### config.mk
export PLATFORM = asap7
export DESIGN_NAME = adler32_accum_flat
export DESIGN_NICKNAME = d
export VERILOG_FILES = /design/src/rtl/adler32_accum_pkg.sv /design/src/rtl/adler32_accum_if.sv /design/src/rtl/adler32_accum_mod_add16.sv /design/src/rtl/adler32_accum.sv /design/src/flat_wrapper.sv
export SDC_FILE = /design/constraint.sdc
export NUM_CORES = 1
export LEC_CHECK = 0
export BUFFER_PORTS_ARGS = -buffer_cell BUFx2_ASAP7_75t_R
export CORE_MARGIN = 1
export CORE_UTILIZATION = 30
export CORNER = BC
export DETAILED_ROUTE_END_ITERATION = 12
export GPL_TIMING_DRIVEN = 0
export SLEW_MARGIN = 20
export SYNTH_ARGS = -nofsm -noshare
export SYNTH_HDL_FRONTEND = slang
export SYNTH_SLANG_ARGS = --single-unit
### constraint.sdc
# times in ps, capacitances in fF
create_clock -name clk -period 1930 [get_ports clk]
set_input_delay 386 -clock clk [delete_from_list [all_inputs] [get_ports clk]]
set_output_delay 386 -clock clk [all_outputs]
set_load 5 [all_outputs]
### src/rtl/adler32_accum_pkg.sv
// Shared types and constants for the Adler-32 accumulator and its modular adders.
package adler_pkg;

  localparam logic [15:0] ADLER_MOD_DEFAULT = 16'd65521;
  localparam int unsigned SUM_W             = 16;
  localparam int unsigned SLICE_W           = 4;
  localparam int unsigned N_SLICE           = SUM_W / SLICE_W;

  typedef enum logic [1:0] {
    IDLE  = 2'd0,
    ACCUM = 2'd1,
    DONE  = 2'd2
  } state_e;

  // Both speculative results of one carry-select slice (carry-in 0 and 1)
  typedef struct packed {
    logic [SLICE_W:0] sum0;
    logic [SLICE_W:0] sum1;
  } slice_t;

  function automatic slice_t cs_slice(input logic [SLICE_W-1:0] a,
                                      input logic [SLICE_W-1:0] b);
    slice_t r;
    r.sum0 = {1'b0, a} + {1'b0, b};
    r.sum1 = {1'b0, a} + {1'b0, b} + (SLICE_W+1)'(1);
    return r;
  endfunction

endpackage

### src/rtl/adler32_accum_if.sv
// Byte-in / checksum-out handshake bundle for the Adler-32 accumulator.
interface adler32_accum_if;
  import adler_pkg::*;

  logic                 in_valid;
  logic                 in_ready;
  logic [7:0]           in_data;
  logic                 in_last;
  logic                 out_valid;
  logic                 out_ready;
  logic [2*SUM_W-1:0]   out_adler;

  modport master (
    output in_valid, in_data, in_last, out_ready,
    input  in_ready, out_valid, out_adler
  );

  modport slave (
    input  in_valid, in_data, in_last, out_ready,
    output in_ready, out_valid, out_adler
  );

endinterface

### src/rtl/adler32_accum_mod_add16.sv
// (a + b) mod MOD for a, b < MOD: carry-select 17-bit add, parallel modulus subtract, select.
module mod_add16
  import adler_pkg::*;
#(
  parameter logic [SUM_W-1:0] MOD = ADLER_MOD_DEFAULT
) (
  input  logic [SUM_W-1:0] i_a,
  input  logic [SUM_W-1:0] i_b,
  output logic [SUM_W-1:0] o_sum_c
);

  logic [SUM_W:0]   w_sum;
  logic [SUM_W-1:0] w_diff;
  logic             w_ge;
  logic             w_carry;
  slice_t           w_sl;

  // Ripple the select signal across 4-bit slices that precompute both carry cases
  always_comb begin
    w_sum   = '0;
    w_carry = 1'b0;
    w_sl    = '0;
    for (int unsigned i = 0; i < N_SLICE; i++) begin
      w_sl = cs_slice(i_a[i*SLICE_W +: SLICE_W], i_b[i*SLICE_W +: SLICE_W]);
      w_sum[i*SLICE_W +: SLICE_W] = w_carry ? w_sl.sum1[SLICE_W-1:0] : w_sl.sum0[SLICE_W-1:0];
      w_carry = w_carry ? w_sl.sum1[SLICE_W] : w_sl.sum0[SLICE_W];
    end
    w_sum[SUM_W] = w_carry;
  end

  // Difference fits in 16 bits whenever it is selected, so modular 16-bit subtract suffices
  assign w_diff  = w_sum[SUM_W-1:0] - MOD;
  assign w_ge    = (w_sum >= {1'b0, MOD});
  assign o_sum_c = w_ge ? w_diff : w_sum[SUM_W-1:0];

endmodule

### src/rtl/adler32_accum.sv
// Running Adler-32 over a byte stream; presents {s2, s1} once per frame.
module adler32_accum
  import adler_pkg::*;
#(
  parameter int unsigned ADLER_MOD = 32'(ADLER_MOD_DEFAULT),
  parameter int unsigned INIT_S1   = 1
) (
  input  logic             clk,
  input  logic             rst,
  adler32_accum_if.slave   bus
);

  state_e             r_state;
  state_e             w_state_nxt;
  logic [SUM_W-1:0]   r_s1;
  logic [SUM_W-1:0]   r_s2;
  logic [SUM_W-1:0]   w_s1n;
  logic [SUM_W-1:0]   w_s2n;
  logic               r_in_ready;
  logic               r_out_valid;
  logic [2*SUM_W-1:0] r_out_adler;
  logic               w_accept;
  logic               w_release;

  assign w_accept  = bus.in_valid & r_in_ready;
  assign w_release = r_out_valid & bus.out_ready;

  mod_add16 #(.MOD(SUM_W'(ADLER_MOD))) u_add_s1 (
    .i_a     (r_s1),
    .i_b     ({8'd0, bus.in_data}),
    .o_sum_c (w_s1n)
  );

  // s2 accumulates the freshly updated s1
  mod_add16 #(.MOD(SUM_W'(ADLER_MOD))) u_add_s2 (
    .i_a     (r_s2),
    .i_b     (w_s1n),
    .o_sum_c (w_s2n)
  );

  always_ff @(posedge clk or posedge rst) begin
    if (rst) r_state <= IDLE;
    else     r_state <= w_state_nxt;
  end

  always_comb begin
    w_state_nxt = r_state;
    unique case (r_state)
      IDLE, ACCUM: if (w_accept)  w_state_nxt = bus.in_last ? DONE : ACCUM;
      DONE:        if (w_release) w_state_nxt = IDLE;
      default:                    w_state_nxt = IDLE;
    endcase
  end

  // Handshake flags are registered from the next state so neither depends on the peer's signal
  always_ff @(posedge clk or posedge rst) begin
    if (rst) begin
      r_s1        <= SUM_W'(INIT_S1);
      r_s2        <= '0;
      r_in_ready  <= 1'b0;
      r_out_valid <= 1'b0;
      r_out_adler <= '0;
    end else begin
      r_in_ready  <= (w_state_nxt != DONE);
      r_out_valid <= (w_state_nxt == DONE);
      if (w_accept) begin
        r_s1 <= w_s1n;
        r_s2 <= w_s2n;
        if (bus.in_last) r_out_adler <= {w_s2n, w_s1n};
      end else if (w_release) begin
        r_s1 <= SUM_W'(INIT_S1);
        r_s2 <= '0;
      end
    end
  end

  assign bus.in_ready  = r_in_ready;
  assign bus.out_valid = r_out_valid;
  assign bus.out_adler = r_out_adler;

endmodule

### src/flat_wrapper.sv
// flat-port wrapper written by rule: the top's interface ports become plain ports
module adler32_accum_flat import adler_pkg::*;
#(
  parameter int unsigned ADLER_MOD = 32'(ADLER_MOD_DEFAULT),
  parameter int unsigned INIT_S1   = 1
)
  (clk, rst, bus_in_valid, bus_in_data, bus_in_last, bus_out_ready, bus_in_ready, bus_out_valid, bus_out_adler);
  adler32_accum_if bus_i ();
  input  logic clk;
  input  logic rst;
  input wire logic [$bits(bus_i.in_valid)-1:0] bus_in_valid;
  input wire logic [$bits(bus_i.in_data)-1:0] bus_in_data;
  input wire logic [$bits(bus_i.in_last)-1:0] bus_in_last;
  input wire logic [$bits(bus_i.out_ready)-1:0] bus_out_ready;
  output wire logic [$bits(bus_i.in_ready)-1:0] bus_in_ready;
  output wire logic [$bits(bus_i.out_valid)-1:0] bus_out_valid;
  output wire logic [$bits(bus_i.out_adler)-1:0] bus_out_adler;
  assign bus_i.in_valid = bus_in_valid;
  assign bus_i.in_data = bus_in_data;
  assign bus_i.in_last = bus_in_last;
  assign bus_i.out_ready = bus_out_ready;
  assign bus_in_ready = bus_i.in_ready;
  assign bus_out_valid = bus_i.out_valid;
  assign bus_out_adler = bus_i.out_adler;
  adler32_accum #(.ADLER_MOD(ADLER_MOD), .INIT_S1(INIT_S1)) u_core (.clk(clk), .rst(rst), .bus(bus_i));
endmodule
Word-level counts from Yosys, hierarchy flattened. Index checks and enable logic that the tools add are counted.

Register bits after elaboration: 68. Logic and storage cells: 54. Output and inout port bits: 34. Input port bits: 13.

Bitwise logic cells: 2. Equal/unequal tests: 4. $add $sub $neg: 14. Muxes and demuxes: 22. Reduce and logical (&&, ||, !) cells: 4. Order comparisons: 2.

Operators with widths (number): $mux W16 (6); $ge A17 B16 Y1 const B (2); $sub A16 B16 Y16 const B (2); $add A4 B4 Y5 (6); $mux W4 (6); $add A5 B1 Y5 const B (4); $add A4 B1 Y5 const B (2); $mux W1 (6); $mux W2 (3); $eq A2 B2 Y1 const B (2); $pmux W2 S2 (1); $and A1 B1 Y1 (2); $eq A2 B1 Y1 const B (1); $logic_not A2 Y1 (1); $ne A2 B2 Y1 const B (1); $reduce_and A2 Y1 (1); $reduce_bool A2 Y1 (1); $reduce_or A2 Y1 (1).

Longest topological paths before layout. Gate-level depths: netlist of the first run.

Depth in word-level cells: 15. Gate-level depth with buffers: 35. Gate-level depth less buffers: 29.

Hierarchy. Synthesis of the first run repeated with hierarchy kept, for this count alone.

Cell total of the unflattened synthesis: 592. Area, all modules: 78.819 sq um.

Modules (own cells, without submodules): adler32_accum (area each 44.309 sq um, instances 1, cells an instance 295); mod_add16 (u_core.u_add_s2) (area each 17.365 sq um, instances 1, cells an instance 150); mod_add16 (u_core.u_add_s1) (area each 17.146 sq um, instances 1, cells an instance 147).

Worst setup path after synthesis of the first run. Ideal clock, no wire load.

Path type: input to register. Start: in bus_in_data[4]. End: reg u_core.r_s2[2]. Required time: 1914.4 ps. Data arrival time: 1139.2 ps. Buffers on the path: 6. Slack: 775.2 ps. Stages: 34. Cell sequence: INVx1 OR2x2 MAJx2 FAx1 FAx1 INVx1 AND5x1 OA211x2 AOI211x1 OR5x1 OR5x1 BUFx6f BUFx12f NAND2x2 AND2x2 XNOR2x2 FAx1 OR3x1 OA21x2 OA21x2 AND4x1 AOI22x1 BUFx3 FAx1 AOI211x1 OA211x2 BUFx2 AND3x1 AO221x1 BUFx6f BUFx6f AND3x1 XNOR2x2 OAI22x1.

Elaborated cells between the ends (all ways): 28. Those cells by class: 11 x add/sub; 2 x order compare; 15 x mux.

RTL lines: start: declaration (RTL line flat_wrapper.sv:12) `input wire logic [$bits(bus_i.in_data)-1:0] bus_in_data;`; $add A4 B4 Y5 * (RTL line adler32_accum_pkg.sv:24, adler32_accum_pkg.sv:25); $add A5 B1 Y5 (RTL line adler32_accum_pkg.sv:25) `r.sum1 = {1'b0, a} + {1'b0, b} + (SLICE_W+1)'(1);`; $mux W1 (2 in series) (RTL line adler32_accum_mod_add16.sv:26) `w_carry = w_carry ? w_sl.sum1[SLICE_W] : w_sl.sum0[SLICE_W];`; $mux W4 / $mux W1 (equally long branches) (RTL line adler32_accum_mod_add16.sv:25, adler32_accum_mod_add16.sv:26); $ge A17 B16 Y1 * (RTL line adler32_accum_mod_add16.sv:33) `assign w_ge = (w_sum >= {1'b0, MOD});`; $mux W16 * (RTL line adler32_accum_mod_add16.sv:34) `assign o_sum_c = w_ge ? w_diff : w_sum[SUM_W-1:0];`; net u_core.u_add_s1.o_sum_c[1] (RTL line adler32_accum_mod_add16.sv:9) `output logic [SUM_W-1:0] o_sum_c`; $add A4 B4 Y5 * (RTL line adler32_accum_pkg.sv:24) `r.sum0 = {1'b0, a} + {1'b0, b};`; $mux W1 (2 in series) (RTL line adler32_accum_mod_add16.sv:26); $mux W4 / $mux W1 (equally long branches) (RTL line adler32_accum_mod_add16.sv:25, adler32_accum_mod_add16.sv:26); $ge A17 B16 Y1 (RTL line adler32_accum_mod_add16.sv:33); $mux W16 * (RTL line adler32_accum_mod_add16.sv:34); $mux W16 * (RTL line adler32_accum.sv:66) `if (w_accept) begin`; end signal: assignment (RTL line adler32_accum.sv:68) `r_s2 <= w_s2n;`; end: declaration (RTL line adler32_accum.sv:16) `logic [SUM_W-1:0] r_s2;`.

The timed path passes the listed nets; every way through them passes the cells marked *. A chain may end at the register's enable or synchronous reset.

Worst setup path after layout of the first run. Same ends and word-level chain as after synthesis.

==> results of run 1 <==
[logic make-up after synthesis]
kind of cell,Yosys count,synth area share (%)
simple gates,165,20.8
compound gates,133,21.0
buf+inv,106,7.72
flops,67,34.0
xor+xnor,50,10.9
fa+ha+maj,22,5.43
other cells,1,0.0586
[cell type report]
class                      count  share of cell area, %
clock buffer                  13                   1.70
inverter                      82                   4.16
clock inverter                 3                  0.286
timing repair buffer          48                   4.61
multi-input combinational    370                   50.1
buffer                        24                   2.51
tie                           67                   3.38
sequential                    67                   29.3
tap                          116                   3.91
[power by group]
part	switching (mW)	internal (mW)	total [mW]
logic	0.227	0.193	0.420
clock network	0.0206	0.0191	0.0397
registers	0.0171	0.0804	0.0975
total	0.265	0.293	0.558
[per-stage QoR]
step | utilization (%) | power, mW | std cells | hold WS, ps | setup WS (ps)
after detailed placement | 34.5 | 0.519 | 774 | 38.7 | 697
after floorplan | - | 0.469 | 610 | 37.4 | 775
final | 35.2 | 0.558 | 790 | 39.2 | 740
after CTS | 35.2 | 0.559 | 790 | 39.1 | 746
after global routing | 35.2 | 0.579 | 790 | 40.1 | 714
after global placement | 34.2 | 0.518 | 772 | 38.5 | 696
[per-layer routing]
| metal | wire, µm | global-route usage (%) | vias to the layer above |
|---|---|---|---|
| M7 | 0 | 0.0177 | - |
| M6 | 0 | 0 | 0 |
| M5 | 29 | 1.33 | 0 |
| M4 | 129 | 1.80 | 31 |
| M3 | 787 | 12.1 | 255 |
| M2 | 720 | 16.0 | 3093 |
| M1 | - | - | 1978 |
[final timing paths]
check | from | to | slack, ps | cells past startpoint
worst max-delay path | bus_in_data[4] | u_core.r_s2[2]$_DFFE_PP0P_ | 740 | 35
worst min-delay path | u_core.r_s2[14]$_DFFE_PP0P_ | u_core.r_s2[14]$_DFFE_PP0P_ | 39 | 1
worst max register to register | u_core.r_s1[4]$_DFFE_PP0P_ | u_core.r_s2[2]$_DFFE_PP0P_ | 1039 | 33
worst min register to register | u_core.r_s2[14]$_DFFE_PP0P_ | u_core.r_s2[14]$_DFFE_PP0P_ | 39 | 1
max in group asynchronous | rst | u_core.r_s1[0]$_DFFE_PP1P_ | 1526 | 3
min in group asynchronous | rst | u_core.bus.out_adler[27]$_DFFE_PP0P_ | 338 | 2
[sequential cells by signal (all words and copies together) (netlist names)]
name                  count
u_core.bus.in_ready       1
u_core.r_s2              16
u_core.bus.out_valid      1
u_core.r_state            1
u_core.bus.out_adler     32
u_core.r_s1              16
[Yosys cell counts, drive strengths merged]
cell type,count
OAI22,16
OR4,6
AOI211,4
AO211,4
AND5,3
OA21,24
NOR3,3
AO21,30
FA,16
XNOR2,40
NAND3,1
INV,82
AND2,25
AND4,7
AO221,1
AND3,26
MAJ,6
OR2,19
NAND2,30
DFFASRHQN,67
AOI22,2
NOR2,22
OA31,1
BUF,24
OR5,6
OA211,10
AO22,1
TIEHI,1
AO32,16
XOR2,10
AOI21,15
OAI21,9
OR3,17
[layout by cell type, fill, tap and decap left out, types with 4 or more instances in the layout]
cell | netlist | routed
OR3x1 | 17 | 17
AND2x2 | 25 | 25
AO21x1 | 29 | 29
INVx1 | 82 | 81
AOI211x1 | 4 | 4
OAI21x1 | 9 | 9
OA21x2 | 24 | 24
AND4x1 | 7 | 7
BUFx2 | 19 | 67
OR2x2 | 19 | 19
XOR2x2 | 10 | 10
NOR2x1 | 22 | 22
DFFASRHQNx1 | 67 | 67
NAND2x1 | 27 | 27
BUFx4 | 0 | 9
OAI22x1 | 16 | 16
MAJx2 | 6 | 6
OR4x1 | 6 | 6
XNOR2x2 | 32 | 32
FAx1 | 16 | 16
AO211x2 | 4 | 4
AOI21x1 | 15 | 15
XNOR2x1 | 8 | 8
OR5x1 | 6 | 6
AO32x1 | 16 | 16
AND3x1 | 25 | 25
OA211x2 | 10 | 10
TIEHIx1 | 1 | 67
==> metrics.cfg, run 1 <==
[status]
status=complete, no violations

[detailed_routing]
wl_um=1670
drt_drc_violations_left=0
ant_nets=0
drtIter0Drc=172
dr_total_vias=5357
viasPerCell=6.78
dr.pass1.iters=4
wl_per_cell_um=2.11

[timing]
rsz0062_at_grt=false
finalCritPeriodShare_pct=61.7
hold_viol_final=0
tightest_slew_ps=116
setup-tns-final_ps=0
setup_viol=0
clock_skew_ps=3.47
max-slew-margin-rel_pct=63.9
slew_viol_final=0
fmax_mhz=840
period_minus_slack_ps=1190

[grt]
grt.overflow.total=0
grt_max_degree=34
grt_use_total_pct=6.38
grt_pass1_vias=4705
grt_pass1_wl_um=2560

[pwr]
vdd_drop_max_mv=1.85
powerDensity_nw_per_um2=6440
leakage_nw=47.2

[setup_path]
timing_worst_setup_path_type=input pin to register
cp_slowest_cell=FAx1
startpoint_type=input pin
crit_fanout=10
crit_top_cell=FAx1
arrival_ps=1223
critPathTopFamily=simple AND/OR/NAND/NOR gates
cp.buffers_inverters=9
cp.required_ps=1963
cp-end-kind=register
critPathMaxStageDelay_ps=83

[yosys]
ys_types=41
ys_seq_area_share_pct=34.0
synth_top_area_share_pct=34.0
yosys-top-cells-area=DFFASRHQNx1, XNOR2x2, INVx1
avgSynthCellArea_um2=0.137
netlist_instances=544
synth_top_cell_by_area=DFFASRHQNx1
synth_warnings=1
ys_ff_latch=67
syn-cell-area_um2=74.6

[clock_tree]
cts_buffers=9
root_buffer=BUFx4
clock_latency_ps=49
clk_pin_slew_worst_paths_ps=18
cts_tree=done
postCtsSetupBuffers=0
cts_resized=0
ctsHoldBuffers=0
cts.sinks=67
htreeDepth=3
clockBufferDepth=2

[finish]
diodes=0
multiInputGateArea_um2=43.4
drive_gt1_share_pct=33.5
nFillCells=1229
synthToLayoutAreaGrowth_pct=16.1
regArea_um2=25.4
fin_area_um2=86.6
nets=698

[place]
io_buffers=46
dpl_cell_area_um2=84.9
dp_hpwl_um=1300
gp_congestion=0.590

[job]
maxCapViolations=0

[floorplan]
io_pins=47
core_area_um2=246
initial_utilization_pct=30.3
row_count=58
die-height_um=17.8
design.die.area_um2=316
die_x_um=17.8

[worst_hold_path]
holdCritPathClass=register to register

Power figures use the tool's default switching activity.
==> run 2, diff against run 1 <==
Settings changed: ABC_AREA set to 1.
Clock period 1930 ps to 1000 ps, I/O delays scaled along.
==> run 2 against run 1 <==
Net effect:
- global-route usage is 0.12 points lower
- combinational power is 93% higher
- sequential cell count stayed put
- count of clock-buffer cells in the layout is 2 higher
- critical path depth is 1 lower
- critical endpoint is now u_core.r_s2[13]$_DFFE_PP0P_
- power is 91% higher
- register-to-register slack worse by 860 ps
- worst hold slack better by 1.1 ps
- final cell count is 16% higher
==> metrics.cfg, run 2 <==
[status]
status=complete, no violations

[finish]
fin_area_um2=95.4
nets=816
largest_reg_flops=32
final_util_pct=34.9
diodes=0
nFillCells=1426
synthToLayoutAreaGrowth_pct=14.7
layout_common_cells=INVx1, NAND2x1, NOR2x1
layout_commonest_cell=INVx1
stdcell_count=913
drive_gt1_share_pct=21.1

[setup_path]
critPathMaxStageDelay_ps=93
cp.buffers_inverters=6
crit_top_cell=AOI21x1
timing_worst_setup_path_type=input pin to register
critPathTopFamily=compound AO/OA/AOI/OAI gates
cp-end-kind=register
cp.required_ps=1032
arrival_ps=963
startpoint_type=input pin
cp_slowest_cell=FAx1
crit_fanout=10

[clock_tree]
postCtsSetupBuffers=0
cts_resized=0
cts.sinks=67
clk_pin_slew_worst_paths_ps=16
htreeDepth=3
clockBufferDepth=2
cts_tree=done
clock_latency_ps=48
cts_buffers=9
ctsHoldBuffers=0
root_buffer=BUFx4

[timing]
slew_viol_final=0
tightest_slew_ps=111
rsz0062_at_grt=false
clock_skew_ps=3.22
whs_ps=40.2
fmax_mhz=1070
period_minus_slack_ps=931
setup_slack_ps=69.1
max-slew-margin-rel_pct=65.4
setup_viol=0
hold_viol_final=0
setup-tns-final_ps=0
finalCritPeriodShare_pct=93.1

[pwr]
leakage_nw=50.5
p_clk_share_pct=7.9
total_power_mw=1.06
p_sw_mw=0.566
switching_share_pct=53.2
vdd_drop_max_mv=4.30
combPwrFrac_pct=76.1
powerDensity_nw_per_um2=11100
pwr-share-seq_pct=16.0
power.internal_mw=0.497

[grt]
use_m4_pct=1.31
grt.overflow.total=0
grt_max_degree=26
busiest_layer=M2
grt_use_total_pct=6.26
grt_use_m3_pct=11.5
grt_pass1_vias=5146
grt_pass1_wl_um=2720
use_m2_pct=16.2

[floorplan]
design.die.area_um2=348
row_count=61
io_pins=47
die_x_um=18.6
core_area_um2=273
die-height_um=18.6
initial_utilization_pct=30.5

[place]
dpl_cell_area_um2=93.5
gp_congestion=0.568
dp.cells=898
dp_slack_ps=21.7
dp_hpwl_um=1400
io_buffers=44

[detailed_routing]
ant_nets=0
dr_total_vias=5639
dr_wl_m4_um=143
wl_um=1720
viasPerCell=6.18
dr.pass1.iters=3
drt_drc_violations_left=0
wl_per_cell_um=1.88
m2Wirelength_um=750
drtIter0Drc=107
wl_m3_um=780

[yosys]
synth_warnings=1
avgSynthCellArea_um2=0.125
synth_fa_ha_area_share_pct=4.09
yosys.area_share.simple_pct=28.2
ys_seq_area_share_pct=30.5
netlist_instances=664
syn-cell-area_um2=83.2
yosys.area_share.xor_xnor_pct=9.08
synth_top_area_share_pct=30.5
synth.most_common_cell=INVx1
synth_comb_area_leader=simple AND/OR/NAND/NOR gates
synth_compound_area_share_pct=18.7
yosys-top-cells-area=DFFASRHQNx1, NAND2x1, NOR2x1
synth_top_cell_by_area=DFFASRHQNx1
ys_ff_latch=67
synth_ff_type=DFFASRHQNx1
ys_types=34
synthTopCellsByCount=INVx1, NAND2x1, NOR2x1, DFFASRHQNx1, OAI21x1
async_flop_share_pct=100

[job]
maxCapViolations=0

[worst_hold_path]
holdCritPathClass=register to register

## run 2: cell types whose count changed after synthesis, moves of 17 or more
| cell | previous run | this run |
|---|---|---|
| AOI21x1 | 15 | 36 |
| NAND2x1 | 27 | 98 |
| OAI21x1 | 9 | 51 |
| INVx1 | 82 | 129 |
| NOR2x1 | 22 | 77 |
| XNOR2x2 | 32 | 10 |
| OA21x2 | 24 | 3 |
| OR3x1 | 17 | 0 |
| XOR2x2 | 10 | 36 |
## run 2: power groups by stage
stage | Sequential [mW] | Combinational [mW] | Clock (mW)
after floorplan | 0.170 | 0.722 | 0
after global placement | 0.173 | 0.805 | 0
after detailed placement | 0.173 | 0.810 | 0
after CTS | 0.170 | 0.813 | 0.0857
after global routing | 0.172 | 0.849 | 0.0888
final | 0.170 | 0.809 | 0.0845
## run 2: area by class of cell
type / instances / area [µm²] / share of cell area, %
multi-input cells: 443 / 50.0 / 52.4
flip-flops and latches: 67 / 25.4 / 26.6
inverters: 134 / 5.98 / 6.27
repair buffers: 46 / 3.85 / 4.03
well taps: 122 / 3.56 / 3.73
tie cells: 67 / 2.93 / 3.07
clock buffers: 15 / 1.94 / 2.03
plain buffers: 19 / 1.78 / 1.86
## run 2: kinds of logic (layout without fill, tap and decap cells)
family | after synthesis | after routing
and+or+nand+nor | 239 | 239
AOI/OAI and AO/OA | 140 | 140
buffers and inverters | 153 | 214
adders and majority gates | 17 | 17
other | 1 | 67
xor gates and xnor gates | 47 | 47
DFF | 67 | 67
## run 2: worst paths after layout
kind,start,to,slack (ps),depth (start not counted)
max,bus_in_data[0],u_core.r_s2[13]$_DFFE_PP0P_,69,34
min,u_core.r_s2[8]$_DFFE_PP0P_,u_core.r_s2[8]$_DFFE_PP0P_,40,1
max reg2reg,u_core.r_s1[0]$_DFFE_PP1P_,u_core.r_s2[13]$_DFFE_PP0P_,177,34
min reg2reg,u_core.r_s2[8]$_DFFE_PP0P_,u_core.r_s2[8]$_DFFE_PP0P_,40,1
max in group asynchronous,rst,u_core.r_s1[0]$_DFFE_PP1P_,744,4
min in group asynchronous,rst,u_core.bus.out_adler[31]$_DFFE_PP0P_,164,2
## run 2: layer usage
layer  part of all wire (%)  vias up
M3                       45      258
M7                        0        -
M6                        0        0
M2                       44     3152
M4                      8.3       34
M5                      2.5        0
M1                        -     2195
==> run 3, diff against run 2 <==
Settings changed: CORE_ASPECT_RATIO set to 1.2.
==> run 3 against run 2 <==
Net effect:
- first-iteration DRC count down 32%
- global-route usage hardly changed
- count of clock-buffer cells in the layout is 2 lower
- sequential cell count unchanged
- combinational power is essentially flat
- sequential share of layout area about the same
- power shrank 0.93%
- critical endpoint is now u_core.r_s2[15]$_DFFE_PP0P_
- worst hold slack better by 0.43 ps
- non-clock buffer count stayed put
- register-to-register slack gained 5 ps
==> metrics.cfg, run 3 (synthesis results as in run 2) <==
[setup_path]
cp.depth=34
crit_fanout=10
cp.buffers_inverters=6
rr_endpoint=u_core.r_s2[15]$_DFFE_PP0P_
critPathMaxStageDelay_ps=92
cp_slowest_cell=FAx1
r2r_cells=33
cp-end-kind=register
arrival_ps=955
crit_end=u_core.r_s2[15]$_DFFE_PP0P_
critPathTopFamily=compound AO/OA/AOI/OAI gates
timing_worst_setup_path_type=input pin to register
ff2ff_setup_slack_ps=182
crit_top_cell=AOI21x1
cp.required_ps=1033
critPathLaunch=bus_in_data[0]
r2r-start=u_core.r_s1[4]$_DFFE_PP0P_
startpoint_type=input pin

[timing]
fmax_mhz=1080
slew_viol_final=0
finalCritPeriodShare_pct=92.2
tightest_slew_ps=110
clock_skew_ps=3.17
setup-tns-final_ps=0
max-slew-margin-rel_pct=65.7
period_minus_slack_ps=922
hold_viol_final=0
whs_ps=40.6
rsz0062_at_grt=false
setup_viol=0

[detailed_routing]
wl_um=1720
drt_drc_violations_left=0
dr_total_vias=5552
drtIter0Drc=73
viasPerCell=6.00
wl_per_cell_um=1.86
dr.pass1.iters=3
ant_nets=0

[clock_tree]
clock_latency_ps=48
htreeDepth=3
cts_buffers=9
clk_pin_slew_worst_paths_ps=17
postCtsSetupBuffers=0
root_buffer=BUFx4
cts_tree=done
clockBufferDepth=2
ctsHoldBuffers=0
cts.sinks=67
cts_resized=0

[grt]
grt_use_m3_pct=14.1
grt_pass1_wl_um=2750
grt_max_degree=31
grt_pass1_vias=5341
grt_use_total_pct=6.27
grt.overflow.total=0
busiest_layer=M3
use_m2_pct=13.0
use_m4_pct=1.39

[pwr]
switching_share_pct=54.2
powerDensity_nw_per_um2=11000
power.internal_mw=0.483
combPwrFrac_pct=77.0
leakage_nw=50.1
total_power_mw=1.05
vdd_drop_max_mv=2.67
p_clk_share_pct=6.9
p_sw_mw=0.571
pwr-share-seq_pct=16.2

[place]
io_buffers=44
gp_congestion=0.565
dp_hpwl_um=1430
dp.cells=910
dpl_cell_area_um2=93.8

[floorplan]
io_pins=47
die_x_um=17.2
die-height_um=20.2
core_area_um2=274
design.die.area_um2=348
row_count=67
initial_utilization_pct=30.4

[finish]
nets=816
fin_area_um2=95.4
layout_commonest_cell=INVx1
layout_common_cells=INVx1, NAND2x1, NOR2x1
diodes=0
nFillCells=1426
synthToLayoutAreaGrowth_pct=14.8
stdcell_count=926
drive_gt1_share_pct=21.2
largest_reg_flops=32

[job]
maxCapViolations=0

[worst_hold_path]
holdCritPathClass=register to register

[status]
status=complete, no violations

[run 3: changes by cell type in the layout (fill, tap and decap cells not counted)]
cell	delta
INVx3	+1
INVx4	+1
BUFx2	+1
BUFx12	-2
BUFx8	-1
INVx5	+1
[run 3: final cells by class]
cell class              instances  area, µm²  area share, %
flip-flops and latches         67       25.4           26.6
multi-input cells             443       50.0           52.4
clock inverters                 3      0.262          0.275
inverters                     134       5.98           6.26
plain buffers                  19       1.78           1.86
repair buffers                 46       3.85           4.03
well taps                     134       3.91           4.09
clock buffers                  13       1.37           1.44
tie cells                      67       2.93           3.07
[run 3: power by group through the flow]
stage	Clock, mW	Combinational, mW	Sequential (mW)
after detailed placement	0	0.813	0.173
after global placement	0	0.809	0.173
final	0.0722	0.811	0.170
after global routing	0.0770	0.850	0.173
after floorplan	0	0.722	0.170
after CTS	0.0737	0.816	0.171
[run 3: worst min-delay path by stage]
| stage | slack, ps | to | depth (start not counted) | from |
|---|---|---|---|---|
| global route | 41 | u_core.r_s2[8]$_DFFE_PP0P_ | 1 | u_core.r_s2[8]$_DFFE_PP0P_ |
| floorplan | 38 | u_core.r_s2[8]$_DFFE_PP0P_ | 1 | u_core.r_s2[8]$_DFFE_PP0P_ |
| finish | 41 | u_core.r_s2[8]$_DFFE_PP0P_ | 1 | u_core.r_s2[8]$_DFFE_PP0P_ |
| detailed placement | 40 | u_core.r_s2[8]$_DFFE_PP0P_ | 1 | u_core.r_s2[8]$_DFFE_PP0P_ |
| CTS | 40 | u_core.r_s2[8]$_DFFE_PP0P_ | 1 | u_core.r_s2[8]$_DFFE_PP0P_ |
| global placement | 39 | u_core.r_s2[8]$_DFFE_PP0P_ | 1 | u_core.r_s2[8]$_DFFE_PP0P_ |
[run 3: through the flow]
| stage | setup slack [ps] | util [%] |
|---|---|---|
| floorplan | 127 | - |
| global placement | 28.0 | 34.1 |
| detailed placement | 26.8 | 34.3 |
| CTS | 75.7 | 34.9 |
| global route | 36.6 | 34.9 |
| finish | 78.0 | 34.9 |
[run 3: per-layer routing]
metal / part of all wire [%] / wire, µm
M7: 0 / 0
M6: 0 / 0
M5: 2.6 / 44
M4: 4.6 / 79
M3: 55 / 953
M2: 37 / 641
